## src/rtl/pipeline_stall_controller.sv

```systemverilog
// rtl/pipeline_stall_controller.sv - resolves hazard, branch flush and SRAM wait into pipeline stage controls.
// Optional perf counters are enabled by defining STALL_PERF_CNT_EN.
module pipeline_stall_controller #(
   parameter int unsigned FLUSH_CYCLES  = 1,
   parameter int unsigned STALL_TIMEOUT = 255
) (
   input  logic        clk_i,
   input  logic        rst_i,
   input  logic        hazard_i,
   input  logic        branch_taken_i,
   input  logic        mem_stall_i,
   output logic        freeze_all_o,
   output logic        freeze_if_o,
   output logic        flush_if_id_o,
   output logic        bubble_id_exe_o,
   output logic [1:0]  state_o,
   output logic        stall_timeout_o
`ifdef STALL_PERF_CNT_EN
   ,
   output logic [31:0] hazard_cycles_o,
   output logic [31:0] mem_cycles_o,
   output logic [31:0] flush_events_o
`endif
);

   typedef enum logic [1:0] {
      ST_RUN   = 2'd0,
      ST_HAZ   = 2'd1,
      ST_MEMW  = 2'd2,
      ST_FLUSH = 2'd3
   } state_t;

   localparam logic [2:0]  FLUSH_LOAD = 3'(FLUSH_CYCLES - 1);
   localparam logic [15:0] TIMEOUT_W  = 16'(STALL_TIMEOUT);

   state_t      state_q, state_d;
   logic [2:0]  fcnt_q, fcnt_d;
   logic [15:0] scnt_q, scnt_d;
   logic        timeout_q, timeout_d;

   always_ff @(posedge clk_i or posedge rst_i) begin
      if (rst_i) begin
         state_q   <= ST_RUN;
         fcnt_q    <= 3'd0;
         scnt_q    <= 16'd0;
         timeout_q <= 1'b0;
      end else begin
         state_q   <= state_d;
         fcnt_q    <= fcnt_d;
         scnt_q    <= scnt_d;
         timeout_q <= timeout_d;
      end
   end

   always_comb begin
      freeze_all_o    = 1'b0;
      flush_if_id_o   = 1'b0;
      freeze_if_o     = 1'b0;
      bubble_id_exe_o = 1'b0;
      state_d         = ST_RUN;
      fcnt_d          = fcnt_q;
      scnt_d          = 16'd0;

      // SRAM wait dominates; a pending flush or hazard is simply held over.
      freeze_all_o    = mem_stall_i;
      flush_if_id_o   = ~mem_stall_i & (branch_taken_i | (fcnt_q != 3'd0));
      freeze_if_o     = ~mem_stall_i & ~flush_if_id_o & hazard_i;
      bubble_id_exe_o = flush_if_id_o | freeze_if_o;

      if (!mem_stall_i) begin
         if (branch_taken_i)
            fcnt_d = FLUSH_LOAD;
         else if (fcnt_q != 3'd0)
            fcnt_d = fcnt_q - 3'd1;
      end

      if (mem_stall_i)
         state_d = ST_MEMW;
      else if (flush_if_id_o)
         state_d = ST_FLUSH;
      else if (freeze_if_o)
         state_d = ST_HAZ;

      if (state_d != ST_RUN)
         scnt_d = (scnt_q == TIMEOUT_W) ? scnt_q : scnt_q + 16'd1;

      timeout_d = timeout_q | (scnt_d == TIMEOUT_W);
   end

   assign state_o         = state_q;
   assign stall_timeout_o = timeout_q;

`ifdef STALL_PERF_CNT_EN
   logic [31:0] hazard_cycles_q, mem_cycles_q, flush_events_q;

   always_ff @(posedge clk_i or posedge rst_i) begin
      if (rst_i) begin
         hazard_cycles_q <= 32'd0;
         mem_cycles_q    <= 32'd0;
         flush_events_q  <= 32'd0;
      end else begin
         if (freeze_if_o && hazard_cycles_q != 32'hFFFF_FFFF)
            hazard_cycles_q <= hazard_cycles_q + 32'd1;
         if (freeze_all_o && mem_cycles_q != 32'hFFFF_FFFF)
            mem_cycles_q <= mem_cycles_q + 32'd1;
         if (branch_taken_i && !mem_stall_i && flush_events_q != 32'hFFFF_FFFF)
            flush_events_q <= flush_events_q + 32'd1;
      end
   end

   assign hazard_cycles_o = hazard_cycles_q;
   assign mem_cycles_o    = mem_cycles_q;
   assign flush_events_o  = flush_events_q;
`endif

endmodule

```

## config.mk

```make
export PLATFORM = ihp-sg13g2
export DESIGN_NAME = pipeline_stall_controller
export DESIGN_NICKNAME = d
export VERILOG_FILES = /design/src/rtl/pipeline_stall_controller.sv
export SDC_FILE = /design/constraint.sdc
export NUM_CORES = 1
export LEC_CHECK = 0
export BUFFER_PORTS_ARGS = -buffer_cell sg13g2_buf_2
export CORE_UTILIZATION = 50
export CTS_BUF_LIST = sg13g2_buf_8
export DETAILED_ROUTE_END_ITERATION = 16
export PLACE_DENSITY = 0.73
export REMOVE_ABC_BUFFERS = 1
export SYNTH_ARGS = -nofsm -noshare
export SYNTH_HDL_FRONTEND = slang
export SYNTH_SLANG_ARGS = --single-unit
export TNS_END_PERCENT = 5
```

## constraint.sdc

```tcl
create_clock -name clk_i -period 1.85 [get_ports clk_i]
set_input_delay 0.2775 -clock clk_i [delete_from_list [all_inputs] [get_ports clk_i]]
set_output_delay 0.2775 -clock clk_i [all_outputs]
set_load 0.05 [all_outputs]
```

After elaboration in Yosys (flattened, before gate mapping)
Index checks and enable logic that the tools add are counted.
Word-level totals
  bits in registers: 22
  latch bits: 0
  memory bits (writable): 0
  bits in read-only memories: 0
  bits of input ports: 5
  output and inout bits: 7
  memories: 0
Cells by class
  add/sub/neg operators: 2
  multipliers: 0
  divide/modulo/power cells: 0
  order comparisons: 0
  eq/ne operators: 2
  shift-type cells: 0
  muxes and demuxes: 7
  bitwise gates (word level): 8
  reduce and logical (&&, ||, !) cells: 4
Operator list (count)
  equality test 16 x 8 -> 1 bit, second input constant: 2
  two-way mux 16 bit: 2
  adder 16 x 1 -> 16 bit, second input constant: 1
  two-way mux 3 bit: 2
  two-way mux 2 bit: 2
  nonzero test 2 bit: 2
  bitwise AND 1 bit: 3
  OR 1 bit: 3
  nonzero test 3 bit: 1
  subtractor 3 x 1 -> 3 bit, second input constant: 1
  NOT 1 bit: 2
  AND reduction 2 bit: 1
  two-way mux 1 bit: 1

Logic depth before layout (Yosys ltp)
Gate-level depths: netlist of run 1.
  depth after elaboration: 13
  mapped depth: 7

Worst setup path after synthesis of run 1
Ideal clock, no wire load.
  kind: input port to output port
  from: input port mem_stall_i
  to: output port bubble_id_exe_o
  data arrival time: 1.195 ns
  slack: 0.377 ns
  stages: 5
  path buffers: 0
  cells stage by stage: nor2_1 > and2_1 > inv_1 > nor2_1 > or2_1
On the way
  cells in the longest elaborated chain, start to end: 6
RTL lines
  start: declaration: RTL line 11  | input logic mem_stall_i,
  NOT 1 bit (no source line) (*)
  bitwise AND 1 bit: RTL line 66  | flush_if_id_o = ~mem_stall_i & (branch_taken_i | (fcnt_q != 3'd0));
  NOT 1 bit: RTL line 67  | freeze_if_o = ~mem_stall_i & ~flush_if_id_o & hazard_i;
  bitwise AND 1 bit (*) (2 in series): RTL line 67
  via freeze_if_o: RTL line 13  | output logic freeze_if_o,
  OR 1 bit (*): RTL line 68  | bubble_id_exe_o = flush_if_id_o | freeze_if_o;
  end: declaration: RTL line 15  | output logic bubble_id_exe_o,
Mark *: on every way through the listed nets, which the timed path passes. The rest lies on a longest branch.

Worst setup path after layout of run 1
  from: register scnt_q[0]
  to: register timeout_q, in the netlist stall_timeout_o
On the way
  cells in the longest elaborated chain, start to end: 5
  elaborated cells on any way between the ends: 6
  those cells by class: 1 x add/sub; 2 x eq/ne; 2 x mux; 1 x bitwise
RTL lines
  start: declaration: RTL line 38  | logic [15:0] scnt_q, scnt_d;
  start signal: assignment: RTL line 50  | scnt_q <= scnt_d;
  adder 16 x 1 -> 16 bit or equality test 16 x 8 -> 1 bit (tied branches): RTL line 85  | scnt_d = (scnt_q == TIMEOUT_W) ? scnt_q : scnt_q + 16'd1;
  two-way mux 16 bit (*): RTL line 85
  two-way mux 16 bit (*): RTL line 84  | if (state_d != ST_RUN)
  equality test 16 x 8 -> 1 bit (*): RTL line 87  | timeout_d = timeout_q | (scnt_d == TIMEOUT_W);
  OR 1 bit (*): RTL line 87
  via timeout_d: RTL line 39  | logic timeout_q, timeout_d;
  end signal: assignment: RTL line 51  | timeout_q <= timeout_d;
  end: declaration: RTL line 39
Marks and branches as above.
A chain may end at the register's enable or synchronous reset.

==> results.json, run 1 <==
{
  "row_count": 16,
  "ys_warn_count": 1,
  "routed_via_density": 6.15,
  "synth_ff_type": "dfrbpq_1",
  "synth_cell_types": 26,
  "numCtsBuffers": 5,
  "r2r_slack_ns": 0.28,
  "root_buffer": "buf_8",
  "placed_area_um2": 2160,
  "postCtsSetupRepairBufs": 0,
  "cts_resized": 0,
  "ctsHtreeMaxLevel": 2,
  "crit_path_max_fanout": 7,
  "ys_seq_elements": 22,
  "synth_top_area_share": 0.523,
  "grt_use_metal2": 0.129,
  "chipWidth_um": 99.2,
  "finalInstanceArea_um2": 2290,
  "die_h_um": 99.2,
  "clkSinkCount": 22,
  "seqCellArea_um2": 1080,
  "fin_crit_sh": 0.846,
  "multi_input_area_um2": 893,
  "n_fill_cell": 208,
  "cts_tree": "built",
  "setup_violations": 0,
  "netlist_instances": 126,
  "min-delay-path-class": "reg2reg",
  "firstDrtPassIters": 4,
  "seq_area_frac_synth": 0.523,
  "cp-end-kind": "register",
  "tns_ns": 0,
  "worstSetupStartpointType": "register",
  "maxCapViolCount": 0,
  "grt.busiest_layer": "Metal2",
  "die_area_um2": 9840,
  "drive_gt1_frac": 0.139,
  "status": "complete, no violations",
  "postRouteAntennaNets": 0,
  "coreArea_um2": 3860,
  "max_slew_margin": 0.899,
  "overflow": 0,
  "grt_pass1_wl_um": 5310,
  "clock.fmax_mhz": 639,
  "cp.required_ns": 1.87,
  "clock_path_buffers": 2,
  "period_minus_slack_ns": 1.57,
  "initial_core_util": 0.533,
  "yosys.area.top_type": "dfrbpq_1",
  "nets": 149,
  "nWellTaps": 0,
  "use_metal4": 0,
  "arrival_ns": 1.58,
  "num_antenna_cells": 0,
  "p_per_area_nw_per_um2": 509,
  "rsz0062_at_grt": "false",
  "io_buffers": 11,
  "post_drt_wl_per_cell_um": 21.6,
  "grt_pass1_vias": 901,
  "syn2layout_area_growth_pct": 11.1,
  "holdWs_ns": 0.286,
  "netlist_top_cells_area": "dfrbpq_1 52%, nor2_1 6.0%, xnor2_1 5.6%",
  "vias": 885,
  "grt_usage": 0.0509,
  "criticalPathCategory": "reg2reg",
  "grt_start_max_net_pins": 9,
  "skew_ns": 0.00184,
  "power_w": 0.00117,
  "dp_hpwl_um": 2400,
  "clock_latency_ns": 0.14,
  "drt-total-wl_um": 3120,
  "gp_congestion": 0.451,
  "drt_iter0_markers": 61,
  "irDropWorstVdd_mv": 4.32,
  "leakagePower_nw": 110,
  "grt_use_metal3": 0.0809,
  "drv_slew": 0,
  "tightest_slew_ns": 0.253,
  "path_clk_slew_ns": 0.03,
  "antenna_found_initial": 0,
  "fanout_violations": 0,
  "syn_avg_cell_area_um2": 16.3,
  "hold_violations": 0,
  "ctsHoldBuffers": 0,
  "drc_errors": 0,
  "io_pins": 12,
  "syn_area_um2": 2060
}
[state kept, by name, indices dropped and copies added, names as in the netlist]
signal / count
scnt_q: 16
fcnt_q: 3
state_o: 2
stall_timeout_o: 1
[per-layer routing]
layer | up-vias | part of all wire | wire length, um
Metal1 | 488 | - | -
Metal2 | 389 | 0.57 | 1760
Metal3 | 8 | 0.42 | 1310
Metal4 | 0 | 0.014 | 43
Metal5 | - | 0 | 0
[kinds of logic (layout without fill, tap and decap cells)]
family          Yosys count  after routing  synth area share
compound gates           25             25             0.120
xor+xnor                 10             10            0.0705
buf+inv                  15             33            0.0432
flops                    22             22             0.523
simple gates             54             54             0.243
[synthesized netlist by cell type, drive strengths merged, types with 2 or more instances]
library cell,count
a21o,2
a21oi,10
a221oi,2
and2,4
and3,3
buf,4
dfrbpq,22
inv,11
nand2,7
nand3,6
nand4,5
nor2,17
nor3,3
nor4,3
o21ai,10
or2,2
xnor2,8
xor2,2
[cell usage in the layout (no fill, tap or decap)]
cell and count:
a21oi_1 10, or4_2 1, nor4_2 1, nor3_1 3, and3_1 3, xnor2_1 8, a22oi_1 1, or2_2 1
and4_1 1, a21o_1 2, o21ai_1 10, buf_1 4, inv_1 13, nor2b_1 1, buf_2 11, nand2_2 1
xor2_1 2, nor4_1 2, nand2b_1 1, or2_1 1, nand4_1 5, dfrbpq_1 22, and2_1 4, nand3_1 6
nor2_1 17, nand2_1 6, buf_8 5, a221oi_1 2
[final timing paths]
| path | start | endpoint | cells past startpoint |
|---|---|---|---|
| setup / recovery | scnt_q[0]$_DFF_PP0_ | stall_timeout_o$_DFF_PP0_ | 6 |
| hold / removal | stall_timeout_o$_DFF_PP0_ | stall_timeout_o$_DFF_PP0_ | 2 |
| setup reg to reg | scnt_q[0]$_DFF_PP0_ | stall_timeout_o$_DFF_PP0_ | 6 |
| hold reg to reg | stall_timeout_o$_DFF_PP0_ | stall_timeout_o$_DFF_PP0_ | 2 |
| max in group asynchronous | rst_i | state_o[0]$_DFF_PP0_ | 4 |
| min in group asynchronous | rst_i | fcnt_q[1]$_DFFE_PP0P_ | 2 |
[worst max-delay path: stages, from the launching register on]
cell and delay, ns:
dfrbpq_1 0.24, nand4_1 0.26, nor4_2 0.29, nand4_1 0.23
a221oi_1 0.18, nand4_1 0.14, o21ai_1 0.10
[through the flow]
step                      utilization  instances  setup slack, ns
after CTS                       0.593        144            0.281
after detailed placement        0.559        137            0.296
final                           0.593        144            0.285
after global routing            0.593        144            0.151
after global placement          0.559        137            0.368
after floorplan                     -        122            0.377
[power breakdown]
part,switching (W),internal (W)
Combinational,0.0000545,0.0000476
Sequential,0.0000346,0.000705
Clock,0.000121,0.000202
[layout make-up]
| type | count | share of cell area |
|---|---|---|
| multi-input cells | 89 | 0.390 |
| flip-flops and latches | 22 | 0.471 |
| repair buffers | 15 | 0.0563 |
| inverters | 11 | 0.0262 |
| clock buffers | 5 | 0.0515 |
| clock inverters | 2 | 0.00476 |
Power figures use the tool's default switching activity.
==> run 2, diff against run 1 <==
- PLACE_DENSITY: 0.73 -> 0.76
- clock period: 1.85 -> 1.4 ns (I/O delays scaled with it)
==> run 2 against run 1 <==
Against the previous run: core utilization rose by 1.6 points; routed wire length fell by 0.71%; highest routed layer unchanged; setup slack got worse by 0.15 ns; critical path type unchanged; register-to-register slack got worse by 0.15 ns; fmax rose by 24%; final cell count rose by 4.9%; clock skew barely moved; global-route usage fell by 0.23 points.
==> results.json, run 2 (synthesis gave the netlist of run 1 again) <==
{
  "hold_violations": 0,
  "layout_common_cells": "19 x dfrbpq_1, 16 x nor2_1, 13 x inv_1",
  "min-delay-path-class": "reg2reg",
  "cts_tree": "built",
  "die_h_um": 99.2,
  "n_fill_cell": 219,
  "criticalPathCategory": "reg2reg",
  "r2r_slack_ns": 0.13,
  "top_register": "scnt_q",
  "initial_core_util": 0.533,
  "maxCapViolCount": 0,
  "setup_violations": 0,
  "drt-total-wl_um": 3100,
  "period_minus_slack_ns": 1.27,
  "cp.required_ns": 1.41,
  "r2r_cells": 7,
  "nWellTaps": 0,
  "row_count": 16,
  "crit_path_max_fanout": 6,
  "drv_slew": 0,
  "ctsHtreeMaxLevel": 2,
  "irDropWorstVdd_mv": 3.04,
  "crit_slowest_cell": "dfrbpq_2",
  "overflow": 0,
  "grt_start_max_net_pins": 9,
  "drt_iter0_markers": 95,
  "route.metal4.wl_um": 36,
  "layout_commonest_cell": "dfrbpq_1",
  "skew_ns": 0.00181,
  "rsz0062_at_grt": "false",
  "holdCritStartpoint": "stall_timeout_o$_DFF_PP0_",
  "firstDrtPassIters": 4,
  "path_common_cell": "nand4_1",
  "post_drt_wl_per_cell_um": 20.5,
  "status": "complete, no violations",
  "tns_ns": 0,
  "chipWidth_um": 99.2,
  "worst_r2r_endpoint": "stall_timeout_o$_DFF_PP0_",
  "cp-end-kind": "register",
  "coreArea_um2": 3860,
  "worstSetupStartpointType": "register",
  "vias": 923,
  "power_w": 0.00155,
  "drive_gt1_frac": 0.166,
  "r2r_start": "scnt_q[1]$_DFF_PP0_",
  "holdWs_ns": 0.297,
  "die_area_um2": 9840,
  "whs_path_depth": 2,
  "leakagePower_nw": 102,
  "dp_hpwl_um": 2370,
  "drc_errors": 0,
  "antenna_found_initial": 0,
  "routed_via_density": 6.11,
  "grt_usage": 0.0486,
  "postRouteAntennaNets": 0,
  "cp_slowest_stage_delay_ns": 0.21,
  "path_delay_family": "simple AND/OR/NAND/NOR gates",
  "path_clk_slew_ns": 0.03,
  "io_buffers": 11,
  "fin_crit_sh": 0.904,
  "syn2layout_area_growth_pct": 14.1,
  "clock_latency_ns": 0.14,
  "grt_pass1_vias": 948,
  "numCtsBuffers": 5,
  "utilization": 0.609,
  "cp_cell_sequence": "nand4_1 -> buf_2 -> nor4_2 -> nand4_1 -> a221oi_1 -> nand4_1 -> o21ai_1",
  "clock.fmax_mhz": 790,
  "min_delay_worst_endpoint": "stall_timeout_o$_DFF_PP0_",
  "wl_metal2_um": 1680,
  "nets": 156,
  "tightest_slew_ns": 0.229,
  "clkSinkCount": 22,
  "seqCellArea_um2": 1080,
  "gp_congestion": 0.451,
  "root_buffer": "buf_8",
  "multi_input_area_um2": 896,
  "io_pins": 12,
  "fanout_violations": 0,
  "arrival_ns": 1.28,
  "p_per_area_nw_per_um2": 659,
  "cp_num_buf_inv": 1,
  "largest_reg_flops": 16,
  "metal3_length_um": 1380,
  "max_slew_margin": 0.909,
  "grt_pass1_wl_um": 5100,
  "clock_path_buffers": 2,
  "num_antenna_cells": 0
}
run 2: cell types whose count changed in the layout (fill, tap and decap cells not counted):
| cell | before | now |
|---|---|---|
| buf_1 | 4 | 10 |
| dfrbpq_1 | 22 | 19 |
| dfrbpq_2 | 0 | 3 |
| buf_2 | 11 | 12 |
| nor2_1 | 17 | 16 |
| nor2_2 | 0 | 1 |
run 2: area by class of cell:
class / instances / share of cell area
multi-input combinational: 89 / 0.381
timing repair buffer: 22 / 0.0772
sequential: 22 / 0.461
clock inverter: 2 / 0.00463
clock buffer: 5 / 0.0502
inverter: 11 / 0.0255
run 2: metal layers:
layer | up-vias | share of wire | global-route usage
Metal5 | - | 0 | 0
Metal4 | 0 | 0.012 | 0.000508
Metal3 | 6 | 0.45 | 0.0759
Metal2 | 417 | 0.54 | 0.124
Metal1 | 500 | - | -
run 2: worst reg2reg max path, stage delays in order, from the launching register on:
cell and delay [ns]:
dfrbpq_2 0.21, nand4_1 0.11, buf_2 0.11, nor4_2 0.15, nand4_1 0.15, a221oi_1 0.19, nand4_1 0.12, o21ai_1 0.11
run 2: worst max-delay path by stage:
stage                                      from                         to  slack [ns]  depth (start not counted)
final                       scnt_q[1]$_DFF_PP0_  stall_timeout_o$_DFF_PP0_        0.13                          7
after global routing        scnt_q[1]$_DFF_PP0_  stall_timeout_o$_DFF_PP0_        0.02                          7
after CTS                   scnt_q[1]$_DFF_PP0_  stall_timeout_o$_DFF_PP0_        0.01                          7
after detailed placement    scnt_q[1]$_DFF_PP0_  stall_timeout_o$_DFF_PP0_        0.03                          7
after global placement      scnt_q[2]$_DFF_PP0_  stall_timeout_o$_DFF_PP0_        0.13                          7
after floorplan           fcnt_q[0]$_DFFE_PP0P_            bubble_id_exe_o        0.02                          5
run 2: stage by stage:
step                      setup slack, ns  std cells  cell area [um2]
after floorplan                    0.0180        122             2030
after global placement              0.131        142             2200
after detailed placement           0.0263        142             2200
after CTS                          0.0135        149             2320
after global routing               0.0205        151             2350
final                               0.134        151             2350
run 2: what timing repair did:
item / CTS / global route
setup buffers: 0 / 2
resized for setup: 0 / 4
setup endpoints to repair: 0 / 1
hold buffers: 0 / 0
run 2: power breakdown:
group          switching, W  total, W  internal, W
registers         0.0000444  0.000984     0.000940
logic             0.0000766  0.000143    0.0000669
clock network      0.000153  0.000420     0.000267
total              0.000274   0.00155      0.00127
